$ cat src/rtl/lcd_pkg.sv
`default_nettype none
// ============================================================================
// lcd_pkg : shared state encoding and HD44780 command bytes for lcd_menu_seq
// Rev 1.0
// ============================================================================
package lcd_pkg;

    typedef enum logic [2:0] {
        ST_IDLE = 3'd0,
        ST_CLR  = 3'd1,
        ST_ADR  = 3'd2,
        ST_CHR  = 3'd3,
        ST_GAP  = 3'd4,
        ST_FIN  = 3'd5
    } state_t;

    localparam logic [7:0] c_CMD_CLEAR  = 8'h01;
    localparam logic [7:0] c_LINE0_ADDR = 8'h80;
    localparam logic [7:0] c_LINE1_ADDR = 8'hC0;
    localparam logic [7:0] c_SPACE      = 8'h20;

    // Anything the LCD cannot render as a glyph is shown as a blank.
    function automatic logic [7:0] printable(input logic [7:0] ch);
        return ((ch < 8'h20) || (ch > 8'h7E)) ? c_SPACE : ch;
    endfunction

endpackage
`default_nettype wire

$ cat src/rtl/lcd_text_rom.sv
`default_nettype none
// ============================================================================
// lcd_text_rom : combinational menu text, addressed by {page, line, col}
// Rev 1.0
// ============================================================================
module lcd_text_rom
    import lcd_pkg::*;
#(
    parameter  int N_PAGES  = 4,
    parameter  int N_LINES  = 2,
    parameter  int LINE_LEN = 16,
    localparam int PW       = (N_PAGES > 1) ? $clog2(N_PAGES) : 1,
    localparam int CW       = (LINE_LEN > 1) ? $clog2(LINE_LEN) : 1
) (
    input  logic [PW-1:0] i_page,
    input  logic          i_line,
    input  logic [CW-1:0] i_col,
    output logic [7:0]    o_char
);

    logic [1:0]   w_sel_page;
    logic [3:0]   w_col4;
    logic [6:0]   w_bit_lo;
    logic [127:0] w_row;
    logic [7:0]   w_raw;

    // Four stored pages; larger page counts reuse them cyclically.
    assign w_sel_page = 2'(i_page);
    assign w_col4     = 4'(i_col);
    assign w_bit_lo   = {~w_col4, 3'b000};

    always_comb begin
        w_row = {16{c_SPACE}};
        case ({w_sel_page, i_line})
            3'b000: w_row = "Clave invalida  ";
            3'b001: w_row = "Intente de nuevo";
            3'b010: w_row = "Menu principal  ";
            3'b011: w_row = "1:Config 2:Info ";
            3'b100: w_row = "Configuracion   ";
            3'b101: w_row = "Brillo: 50%     ";
            3'b110: w_row = "Acerca de LM32  ";
            3'b111: w_row = {"Ver 1.0 ", 8'h07, 8'h7F, "     ", 8'h7E};
            default: w_row = {16{c_SPACE}};
        endcase
    end

    always_comb begin
        w_raw = c_SPACE;
        if ((int'(i_col) < 16) && ((N_LINES > 1) || !i_line))
            w_raw = w_row[w_bit_lo +: 8];
    end

    assign o_char = printable(w_raw);

endmodule
`default_nettype wire

$ cat src/rtl/lcd_menu_seq.sv
`default_nettype none
// ============================================================================
// lcd_menu_seq : redraws one menu page (clear, per-line address + text)
// Rev 1.0
// ============================================================================
module lcd_menu_seq
    import lcd_pkg::*;
#(
    parameter  int         N_PAGES    = 4,
    parameter  int         N_LINES    = 2,
    parameter  int         LINE_LEN   = 16,
    parameter  logic [7:0] CMD_CLEAR  = c_CMD_CLEAR,
    parameter  logic [7:0] LINE0_ADDR = c_LINE0_ADDR,
    parameter  logic [7:0] LINE1_ADDR = c_LINE1_ADDR,
    localparam int         PW         = (N_PAGES > 1) ? $clog2(N_PAGES) : 1,
    localparam int         CW         = (LINE_LEN > 1) ? $clog2(LINE_LEN) : 1
) (
    input  logic          clk,
    input  logic          rst,
    input  logic          wrmenu,
    input  logic          up,
    input  logic          down,
    input  logic          lcd_rdy,
    output logic [7:0]    dbi,
    output logic          wr,
    output logic [7:0]    direc,
    output logic          dr,
    output logic [PW-1:0] page,
    output logic          busy,
    output logic          done
);

    state_t        r_state;
    state_t        r_next;
    logic [PW-1:0] r_page;
    logic          r_line;
    logic [CW-1:0] r_col;
    logic          r_pending;
    logic          r_up_q;
    logic          r_dn_q;
    logic [7:0]    r_dbi;
    logic [7:0]    r_direc;
    logic          r_wr;
    logic          r_dr;
    logic          r_busy;
    logic          r_done;

    logic [7:0]    w_char;
    logic          w_up_ev;
    logic          w_dn_ev;
    logic          w_nav;
    logic          w_col_last;
    logic          w_line_last;

    // Simultaneous up and down edges cancel each other.
    assign w_up_ev     = up   & ~r_up_q & ~(down & ~r_dn_q);
    assign w_dn_ev     = down & ~r_dn_q & ~(up   & ~r_up_q);
    assign w_nav       = w_up_ev | w_dn_ev;
    assign w_col_last  = (r_col == CW'(LINE_LEN - 1));
    assign w_line_last = (N_LINES < 2) || r_line;

    lcd_text_rom #(
        .N_PAGES  (N_PAGES),
        .N_LINES  (N_LINES),
        .LINE_LEN (LINE_LEN)
    ) u_rom (
        .i_page (r_page),
        .i_line (r_line),
        .i_col  (r_col),
        .o_char (w_char)
    );

    always_ff @(posedge clk or negedge rst) begin
        if (!rst) begin
            r_state   <= ST_IDLE;
            r_next    <= ST_IDLE;
            r_page    <= '0;
            r_line    <= 1'b0;
            r_col     <= '0;
            r_pending <= 1'b0;
            r_up_q    <= 1'b0;
            r_dn_q    <= 1'b0;
            r_dbi     <= '0;
            r_direc   <= '0;
            r_wr      <= 1'b0;
            r_dr      <= 1'b0;
            r_busy    <= 1'b0;
            r_done    <= 1'b0;
        end else begin
            r_up_q <= up;
            r_dn_q <= down;
            r_wr   <= 1'b0;
            r_dr   <= 1'b0;
            r_done <= 1'b0;

            if (w_up_ev)
                r_page <= (r_page == PW'(N_PAGES - 1)) ? '0 : r_page + 1'b1;
            else if (w_dn_ev)
                r_page <= (r_page == '0) ? PW'(N_PAGES - 1) : r_page - 1'b1;

            // Only a fresh nav event can re-arm the flag on the cycle it is consumed.
            if ((r_state == ST_IDLE) && r_pending)
                r_pending <= w_nav;
            else if (w_nav || (wrmenu && (r_state == ST_IDLE)))
                r_pending <= 1'b1;

            unique case (r_state)
                ST_IDLE: begin
                    if (r_pending)
                        r_state <= ST_CLR;
                end
                ST_CLR: begin
                    if (lcd_rdy) begin
                        r_dr    <= 1'b1;
                        r_direc <= CMD_CLEAR;
                        r_busy  <= 1'b1;
                        r_line  <= 1'b0;
                        r_next  <= ST_ADR;
                        r_state <= ST_GAP;
                    end
                end
                ST_ADR: begin
                    if (lcd_rdy) begin
                        r_dr    <= 1'b1;
                        r_direc <= r_line ? LINE1_ADDR : LINE0_ADDR;
                        r_col   <= '0;
                        r_next  <= ST_CHR;
                        r_state <= ST_GAP;
                    end
                end
                ST_CHR: begin
                    // Advance position now so the GAP cycle only has to dispatch.
                    if (lcd_rdy) begin
                        r_wr    <= 1'b1;
                        r_dbi   <= w_char;
                        r_state <= ST_GAP;
                        if (!w_col_last) begin
                            r_col  <= r_col + 1'b1;
                            r_next <= ST_CHR;
                        end else if (!w_line_last) begin
                            r_line <= 1'b1;
                            r_next <= ST_ADR;
                        end else begin
                            r_next <= ST_FIN;
                        end
                    end
                end
                ST_GAP: begin
                    r_state <= r_next;
                    if (r_next == ST_FIN) begin
                        r_done <= 1'b1;
                        r_busy <= 1'b0;
                    end
                end
                ST_FIN: begin
                    r_state <= ST_IDLE;
                end
                default: begin
                    r_state <= ST_IDLE;
                end
            endcase
        end
    end

    assign dbi   = r_dbi;
    assign wr    = r_wr;
    assign direc = r_direc;
    assign dr    = r_dr;
    assign page  = r_page;
    assign busy  = r_busy;
    assign done  = r_done;

endmodule
`default_nettype wire

$ cat config.mk
export PLATFORM = asap7
export DESIGN_NAME = lcd_menu_seq
export DESIGN_NICKNAME = d
export VERILOG_FILES = /design/src/rtl/lcd_pkg.sv /design/src/rtl/lcd_text_rom.sv /design/src/rtl/lcd_menu_seq.sv
export SDC_FILE = /design/constraint.sdc
export NUM_CORES = 1
export LEC_CHECK = 0
export BUFFER_PORTS_ARGS = -buffer_cell BUFx3_ASAP7_75t_R
export CAP_MARGIN = 20
export CORE_MARGIN = 1
export CORE_UTILIZATION = 55
export CORNER = BC
export CTS_CLUSTER_DIAMETER = 20
export CTS_CLUSTER_SIZE = 14
export DETAILED_ROUTE_END_ITERATION = 7
export GPL_TIMING_DRIVEN = 1
export PLACE_DENSITY_LB_ADDON = 0.12
export SYNTH_ARGS = -nofsm -noshare
export SYNTH_HDL_FRONTEND = slang
export SYNTH_SLANG_ARGS = --single-unit
$ cat constraint.sdc
# times in ps, capacitances in fF
create_clock -name clk -period 250 [get_ports clk]
set_input_delay 50 -clock clk [delete_from_list [all_inputs] [get_ports clk]]
set_output_delay 50 -clock clk [all_outputs]
set_load 5 [all_outputs]
## After elaboration in Yosys (flattened, before gate mapping)

Memory sizes are Yosys's and may differ from the RTL's.
Index checks and enable logic that the tools add are counted.

| cells by class | value |
|---|---|
| add/subtract/negate cells | 3 |
| $lt $le $gt $ge | 2 |
| equal/unequal tests | 15 |
| shift operators | 1 |
| muxes and demuxes | 36 |
| bitwise logic cells | 10 |
| reduce and logical (&&, ||, !) cells | 22 |

Operators by type and width:

| cell | count |
|---|---|
| $shiftx 128x8->8 | 1 |
| $mux 8 | 3 |
| $mux 3 | 7 |
| $pmux 3 s3 | 2 |
| $pmux 8 s2 | 1 |
| $ne 2x2->1 const B | 7 |
| $mux 1 | 12 |
| $mux 4 | 3 |
| $reduce_and 4->1 | 3 |
| $reduce_bool 2->1 | 6 |
| $gt 8x7->1 const B | 1 |
| $lt 8x6->1 const B | 1 |
| $mux 2 | 4 |
| $pmux 4 s2 | 1 |
| $mux 7 | 1 |
| $eq 3x2->1 const B | 2 |
| $eq 3x3->1 const B | 2 |
| $reduce_and 3->1 | 2 |
| $add 4x1->4 const B | 1 |
| $and 1x1->1 | 4 |
| $eq 4x4->1 const B | 1 |
| $not 1->1 | 4 |
| $not 4->4 | 1 |
| $pmux 1 s2 | 2 |
| other kinds (14) | 17 |

| storage, ports and cells | value |
|---|---|
| flip-flop bits (word level) | 36 |
| bits in read-only memories | 800 |
| input port bits | 6 |
| output and inout port bits | 22 |
| logic and storage cells | 104 |
| memories | 1 |

Memory list:

| name | depth | width | read ports | clocked after Yosys merged registers in | write ports | line | text |
|---|---|---|---|---|---|---|---|
| (no name shown) | 8 | 100 | 1 | 0 | 0 | lcd_text_rom.sv:34 | `case ({w_sel_page, i_line})` |

## Depth between registers and ports, before layout

Gate-level depths: netlist of the first run.

| depth | value |
|---|---|
| depth in word-level cells | 8 |
| mapped depth | 9 |
| depth with buffers taken out | 7 |

## By module

From an unflattened synthesis of the first run, not the netlist that was laid out.

| second synthesis, totals | value |
|---|---|
| cell total of the unflattened synthesis | 373 |
| area total of the unflattened synthesis | 45.183 sq um |

By module, submodules not included:

| module | instances | cells an instance | area each (sq um) | seq. area each (sq um) |
|---|---|---|---|---|
| lcd_text_rom | 1 | 232 | 23.897 | 0.000 |
| lcd_menu_seq | 1 | 141 | 21.287 | 11.751 |

## Worst setup path before layout of the first run

Ideal clock, no wire load.

| path | value |
|---|---|
| kind | register to register |
| start point | register r_page[0], in the netlist page[0] |
| end point | register r_dbi[6], in the netlist dbi[6] |
| setup time | 14.7 ps |
| data arrival time | 205.0 ps |
| required time | 235.3 ps |
| slack | 30.4 ps |
| cell stages (with the launch flop) | 10 |
| buffers on the path | 2 |
| clock period less this slack | 219.6 ps |
| cell sequence | DFFASRHQNx1 > BUFx6f > BUFx12f > OR5x1 > OA211x2 > INVx1 > OR4x1 > AND4x1 > OA211x2 > AO21x2 |

| on the way | value |
|---|---|
| word-level cells in the longest chain between the ends | 5 |

RTL lines:

| element | line | text |
|---|---|---|
| from (decl) | lcd_menu_seq.sv:35 | `logic [PW-1:0] r_page;` |
| from (signal assigned) | lcd_menu_seq.sv:97 | `r_page <= (r_page == PW'(N_PAGES - 1)) ? '0 : r_page + 1'b1;` |
| from (signal assigned) | lcd_menu_seq.sv:99 | `r_page <= (r_page == '0) ? PW'(N_PAGES - 1) : r_page - 1'b1;` |
| $mem_v2 8x100 (*) | - |  |
| $shiftx 128x8->8 (*) | lcd_text_rom.sv:50 | `w_raw = w_row[w_bit_lo +: 8];` |
| $lt 8x6->1 / $gt 8x7->1 (equally long branches) | lcd_pkg.sv:24 | `return ((ch < 8'h20) \|\| (ch > 8'h7E)) ? c_SPACE : ch;` |
| $logic_or 1x1->1 | lcd_pkg.sv:24 |  |
| $mux 8 (*) | lcd_pkg.sv:24 |  |
| to (signal assigned) | lcd_menu_seq.sv:135 | `r_dbi <= w_char;` |
| to (decl) | lcd_menu_seq.sv:41 | `logic [7:0] r_dbi;` |

Every way passes the cells marked *; elsewhere a longest branch is shown, timed or not.
A chain may end at the register's enable or synchronous reset.

## Worst setup path after layout of the first run

| path | value |
|---|---|
| start point | register r_col[1] |
| end point | register r_dbi[3], in the netlist dbi[3] |

| on the way | value |
|---|---|
| word-level cells in the longest chain between the ends | 5 |

RTL lines:

| element | line | text |
|---|---|---|
| from (decl) | lcd_menu_seq.sv:37 | `logic [CW-1:0] r_col;` |
| from (signal assigned) | lcd_menu_seq.sv:138 | `r_col <= r_col + 1'b1;` |
| $not 4->4 (*) | lcd_text_rom.sv:30 | `assign w_bit_lo = {~w_col4, 3'b000};` |
| $shiftx 128x8->8 (*) | lcd_text_rom.sv:50 |  |
| $lt 8x6->1 / $gt 8x7->1 (equally long branches) | lcd_pkg.sv:24 |  |
| $logic_or 1x1->1 | lcd_pkg.sv:24 |  |
| $mux 8 (*) | lcd_pkg.sv:24 |  |

Marked as above.

==> results of run 1 <==
==> routing by layer <==
| layer | part of all wire [%] | GRT usage, % |
|---|---|---|
| M2 | 38 | 25.1 |
| M3 | 50 | 19.8 |
| M4 | 9.7 | 1.74 |
| M5 | 2.1 | 1.64 |
| M6 | 0 | 0 |
| M7 | 0 | 0 |
==> final cells by class <==
class	instances	area share, %
clock inverters	1	0.175
flip-flops and latches	30	22.8
repair buffers	47	9.12
inverters	33	3.22
multi-input cells	271	56.1
well taps	66	3.86
tie cells	36	3.16
clock buffers	7	1.55
==> cells in the final DEF, fill, tap and decap left out, drive strengths merged, types with 11 or more instances in the layout <==
| cell type | instances |
|---|---|
| DFFASRHQN | 30 |
| NAND2 | 21 |
| AND2 | 17 |
| AO21 | 38 |
| TIEHI | 30 |
| AND3 | 17 |
| OA21 | 20 |
| NOR2 | 18 |
| BUF | 54 |
| OA211 | 18 |
| INV | 34 |
| AO32 | 11 |
| OR3 | 34 |
==> cell usage after synthesis, drive strengths merged (2+ instances only) <==
cell | count | area (sq um)
AO22 | 3 | 0.394
AO221 | 9 | 1.31
AOI22 | 2 | 0.292
NOR2 | 18 | 1.57
OR2 | 10 | 0.875
XOR2 | 3 | 0.481
AOI211 | 3 | 0.525
OR3 | 34 | 2.97
OA33 | 2 | 0.292
OR4 | 6 | 0.612
AND2 | 17 | 1.49
XNOR2 | 5 | 0.816
AND3 | 17 | 1.49
BUF | 45 | 4.30
AO32 | 11 | 1.28
OAI21 | 10 | 1.17
OA21 | 20 | 2.04
INV | 33 | 1.57
AOI21 | 6 | 0.700
DFFASRHQN | 30 | 11.4
AND4 | 7 | 0.714
AO21 | 38 | 3.34
OA211 | 18 | 2.10
OR5 | 3 | 0.350
NAND2 | 21 | 1.84
==> kinds of logic (layout without fill, tap and decap cells) <==
group / count (synthesis) / in the layout / synth area share [%]
buffers and inverters: 78 / 88 / 13.0
flip-flops: 30 / 30 / 25.1
XOR/XNOR: 8 / 8 / 2.86
AND/OR/NAND/NOR: 134 / 134 / 26.6
other: 2 / 36 / 0.193
AO/OA/AOI/OAI: 128 / 128 / 32.0
adder cells (fa/ha/maj): 1 / 1 / 0.289
==> power by group through the flow <==
stage                     registers [mW]  clock network (mW)  logic [mW]
final                              0.294               0.139        1.48
after global routing               0.299               0.148        1.53
after CTS                          0.294               0.142        1.46
after detailed placement           0.300                   0        1.46
after global placement             0.298                   0        1.46
after floorplan                    0.281                   0        1.34
==> worst min-delay path by stage <==
stage and to:
6_report r_dn_q, 3_3_place_gp busy, 4_1_cts r_dn_q, 5_1_grt r_dn_q, 3_5_place_dp direc[7], 2_1_floorplan busy
==> flip-flops by register name, summed over array words and instances, names as in the netlist <==
name       cells
r_next         3
r_line         1
dr             1
page           2
r_col          4
dbi            7
busy           1
r_pending      1
done           1
wr             1
r_dn_q         1
direc          3
r_up_q         1
r_state        3
==> repair_timing <==
action | in CTS | in global routing
setup buffers | 0 | 2
endpoints found under the setup margin | 0 | 4
gates resized for setup | 0 | 3
==> results.ini, run 1 <==
[outcome]
status=finished, final reports clean

[clock_tree]
cts_root_buffer=BUFx2
h-tree-depth=2
postCtsHoldBufs=0
cts_tree=built
numClockSinks=30
clock_path_buffers=2
path_clk_slew_ps=23
insertion_delay_ps=37
cts_buffers=5

[power]
internal_power_mw=1.01
pwr-share-seq_pct=15.4
p_sw_uw=899
ir_drop_v=0.00882
power_mw=1.91
powerDensity_mw_per_mm2=38300
pwr-share-clk_pct=7.3
p_sw_share_pct=47.0
power.share.combinational_pct=77.3
p_leak_nw=29.0

[finish]
regArea_sq_um=11.4
nets=430
stdcell_area_sq_um=49.9
multi_input_area_sq_um=28.0
diodes=0
syn2layout_area_growth_pct=10.0
instances_no_fill=491
drive_gt1_share_pct=32.9
fin_util_pct=62.1
nFillCells=481

[sta]
rsz0062_at_grt=no
finalHoldViolCount=0
setup_viol=0
fin_hold_ws_ps=8.58
slew_violations=0
worst_slack_ps=6.72
period_needed_ps=243
layout_worst_path_cycle_share_pct=97.3
maxSlewHeadroom_pct=76.1
skew_ps=3.53
fmax_mhz=4110
tightest_slew_ps=76.3
fin_tns_setup_ps=0

[floorplanning]
die_y_um=11.1
die_w_um=11.1
dieArea_sq_um=123
ioPinCount=28
start_util_pct=56.4
rows=33
core_area_sq_um=80.4

[hold_path]
hp-start=down
min_path_type=input port to flop
min_delay_path_depth=1

[setup_path]
r2r_end=dbi[3]
startpoint=r_col[1]
worstRegToRegCells=8
cp-end-kind=flop
crit_path_end=dbi[3]
arrival_ps=268
r2r_setup_slack_ps=7
cp-start-kind=flop
worst_path_max_delay_cell=DFFASRHQNx1
cp.depth=8
worstSetupPathType=flop to flop
r2r-start=r_col[1]
cp_num_buf_inv=1
cp.required_ps=275
path_cells=BUFx4f > NAND2x1 > AO21x1 > OA21x2 > AO221x1 > OR3x1 > OR2x2 > AO32x1
slowest_delay_ps=57
path_max_fanout=25
critPathTopFamily=compound AO/OA/AOI/OAI gates

[global_routing]
track_usage_pct=9.95
grt_max_degree=32
grt_pass1_vias=3330
grt_pass1_wl_um=1620
grt_overflow_total=0

[route]
routedWlPerCell_um=2.01
drt-vias-per-instance=7.62
vias=3739
wl_m4_um=96
drt-m2-wl_um=373
antenna_left=0
dr.first_iter.drc_count=181
drc=0
dr.pass1.iters=4
wl_m3_um=494
wl_um=986

[synth]
ys_types=44
synth-seq-area-share_pct=25.1
yosysWarnings=1
async_reset_ff_share_pct=100
syn_inst=381
synthFlopType=DFFASRHQNx1
avgSynthCellArea_sq_um=0.119
ys_ff_latch=30
synth_area_sq_um=45.3

[placement]
place_congestion=0.569
place_area_sq_um=48.8
hpwl_um=715
dp_cells=481
io_buffers=21
post-place-ws_ps=9.50

[job]
drv_cap=0

Note: power is estimated with default switching activity, not from simulation.
==> inputs of run 2 (changes only) <==
--- a/config.mk
+++ b/config.mk
@@ -6,7 +6,8 @@
 export NUM_CORES = 1
 export LEC_CHECK = 0
 export BUFFER_PORTS_ARGS = -buffer_cell BUFx3_ASAP7_75t_R
-export CAP_MARGIN = 20
+export CAP_MARGIN = 10
+export CORE_ASPECT_RATIO = 0.75
 export CORE_MARGIN = 1
 export CORE_UTILIZATION = 55
 export CORNER = BC
==> run 2 against run 1 <==
Effect of this change:
- the run now ends with negative setup slack unresolved
- global-route usage about the same
- first-iteration DRC count down 38%
- clock power up 7%
- routed wire length up 1.1%
- sequential power down 2%
- die area up 0.31%
- combinational power about the same
- largest cell class unchanged
- largest power group unchanged
- highest routed layer unchanged
==> results.ini, run 2 (same netlist as run 1, synthesis figures left out) <==
[outcome]
status=finished with violations
violations=negative setup slack

[setup_path]
r2r-start=r_line
worst_path_max_delay_cell=DFFASRHQNx1
cp-start-kind=flop
slowest_delay_ps=45  ; -12 ps
worstRegToRegCells=8  ; unchanged
path_cells=BUFx6f > INVx4 > NAND2x1 > OA21x2 > AO221x1 > OR3x1 > OR2x2 > AO32x1
cp.required_ps=274  ; about the same
worstSetupPathType=flop to flop
r2r_end=dbi[1]
r2r_setup_slack_ps=-2  ; -9 ps
cp-end-kind=flop
arrival_ps=276  ; +8 ps
path_max_fanout=37  ; +48%

[clock_tree]
cts_tree=built
clock_path_buffers=2  ; unchanged
path_clk_slew_ps=23  ; about the same
cts_buffers=5  ; unchanged
insertion_delay_ps=37  ; about the same
numClockSinks=30  ; unchanged
cts_setup_buffers=0  ; unchanged
cts_root_buffer=BUFx2
h-tree-depth=2  ; unchanged

[route]
drc=0  ; unchanged
wl_um=997  ; +1.1%
dr.first_iter.drc_count=113  ; -38%
routedWlPerCell_um=2.09  ; +4.3%
wl_m4_um=128  ; +33%
drt-vias-per-instance=7.84  ; +2.9%
drt-m2-wl_um=397  ; +6.4%
wl_m3_um=458  ; -7.3%
vias=3731  ; -0.21%
antenna_left=0  ; unchanged
dr.pass1.iters=4  ; unchanged

[power]
powerDensity_mw_per_mm2=39100  ; +1.9%
p_leak_nw=28.7  ; -0.98%
power_mw=1.93  ; +0.80%
ir_drop_v=0.0112  ; +27%

[global_routing]
track_usage_pct=9.92  ; -0.035 points
grt_max_degree=41  ; +28%
grt_pass1_wl_um=1580  ; -1.9%
grt_pass1_vias=3167  ; -4.9%
grt_overflow_total=0  ; unchanged

[hold_path]
hp-start=down
min_delay_path_depth=1  ; unchanged
holdPathEnd=r_dn_q
min_path_type=input port to flop

[placement]
post-place-ws_ps=4.01  ; -5.49 ps
place_area_sq_um=48.4  ; -0.78%
io_buffers=21  ; unchanged
hpwl_um=703  ; -1.7%
dp_cells=468  ; -2.7%
place_congestion=0.626  ; +9.9%

[sta]
worst_slack_ps=-2.07  ; -8.80 ps
maxSlewHeadroom_pct=77.3  ; +1.2 points
finalHoldViolCount=0  ; unchanged
fmax_mhz=3970  ; -3.5%
slew_violations=0  ; unchanged
fin_hold_ws_ps=8.72  ; +0.143 ps
rsz0062_at_grt=no
tightest_slew_ps=72.5  ; -3.82 ps
fin_tns_setup_ps=-5.82  ; -5.82 ps
layout_worst_path_cycle_share_pct=101  ; +3.5 points
setup_viol=4  ; +4
skew_ps=3.44  ; -0.0916 ps
period_needed_ps=252  ; +8.80 ps

[finish]
instances_no_fill=476  ; -3.1%
largest_reg_flops=7  ; unchanged
nets=425  ; -1.2%
fin_util_pct=62.6  ; +0.56 points
mostFrequentLayoutCells=AO21x1, OR3x1, BUFx3, DFFASRHQNx1, TIEHIx1
drive_gt1_share_pct=32.1  ; -0.80 points
stdcell_area_sq_um=49.4  ; -1.1%
syn2layout_area_growth_pct=8.88
final_common_cell=AO21x1
diodes=0  ; unchanged

[floorplanning]
ioPinCount=28  ; unchanged
core_area_sq_um=78.8  ; -1.9%
die_y_um=9.86  ; -11%
rows=28  ; -15%
start_util_pct=57.5  ; +1.1 points
dieArea_sq_um=123  ; +0.31%
die_w_um=12.5  ; +13%

[job]
drv_cap=0  ; unchanged

-- run 2: cell count changes in the layout (fill, tap and decap cells not counted) --
cell / previous run / this run
BUFx3: 39 / 32
BUFx6f: 7 / 10
INVx3: 1 / 3
BUFx12: 1 / 2
BUFx4f: 1 / 0
BUFx8: 1 / 0
INVx2: 2 / 1
INVx4: 2 / 1
-- run 2: repair_timing --
action                     4_1_cts  5_1_grt
setup endpoints to repair        2        4
hold buffers                     0        0
resized for setup                1        2
-- run 2: final cells by class --
cell class	instances	area, sq um
clock buffers	7	0.831
clock inverters	1	0.0729
fillers	435	29.4
inverters	33	1.62
multi-input cells	271	28.0
flip-flops and latches	30	11.4
well taps	56	1.63
tie cells	36	1.57
repair buffers	42	4.26
-- run 2: critical path, delay by kind of cell (launching register included) --
family / cells / cell delay [ps]
AO/OA/AOI/OAI: 3 / 62
buffers and inverters: 2 / 47
AND/OR/NAND/NOR: 3 / 64
flip-flops: 1 / 45
-- run 2: routing by layer --
layer  global-route usage, %  share of wire (%)  up-vias
M1                         -                  -     1399
M2                      27.0                 40     2053
M3                      17.5                 46      263
M4                      3.18                 13       16
M5                      1.05                1.1        0
M6                         0                  0        0
M7                         0                  0        -
-- run 2: report_power, final --
| part | leakage, nW | internal, mW | switching (mW) |
|---|---|---|---|
| combinational | 24.6 | 0.698 | 0.792 |
| clock | 0.723 | 0.0827 | 0.0659 |
| sequential | 3.38 | 0.242 | 0.0476 |
| total | 28.7 | 1.02 | 0.905 |
-- run 2: how the worst max path moves through the flow --
stage,startpoint,to,slack [ps]
2_1_floorplan,page[0],dbi[6],30
3_3_place_gp,r_line,dbi[3],8
3_5_place_dp,r_line,dbi[3],4
4_1_cts,r_col[0],dbi[4],7
5_1_grt,r_col[1],dbi[1],0.07
6_report,r_line,dbi[1],-2
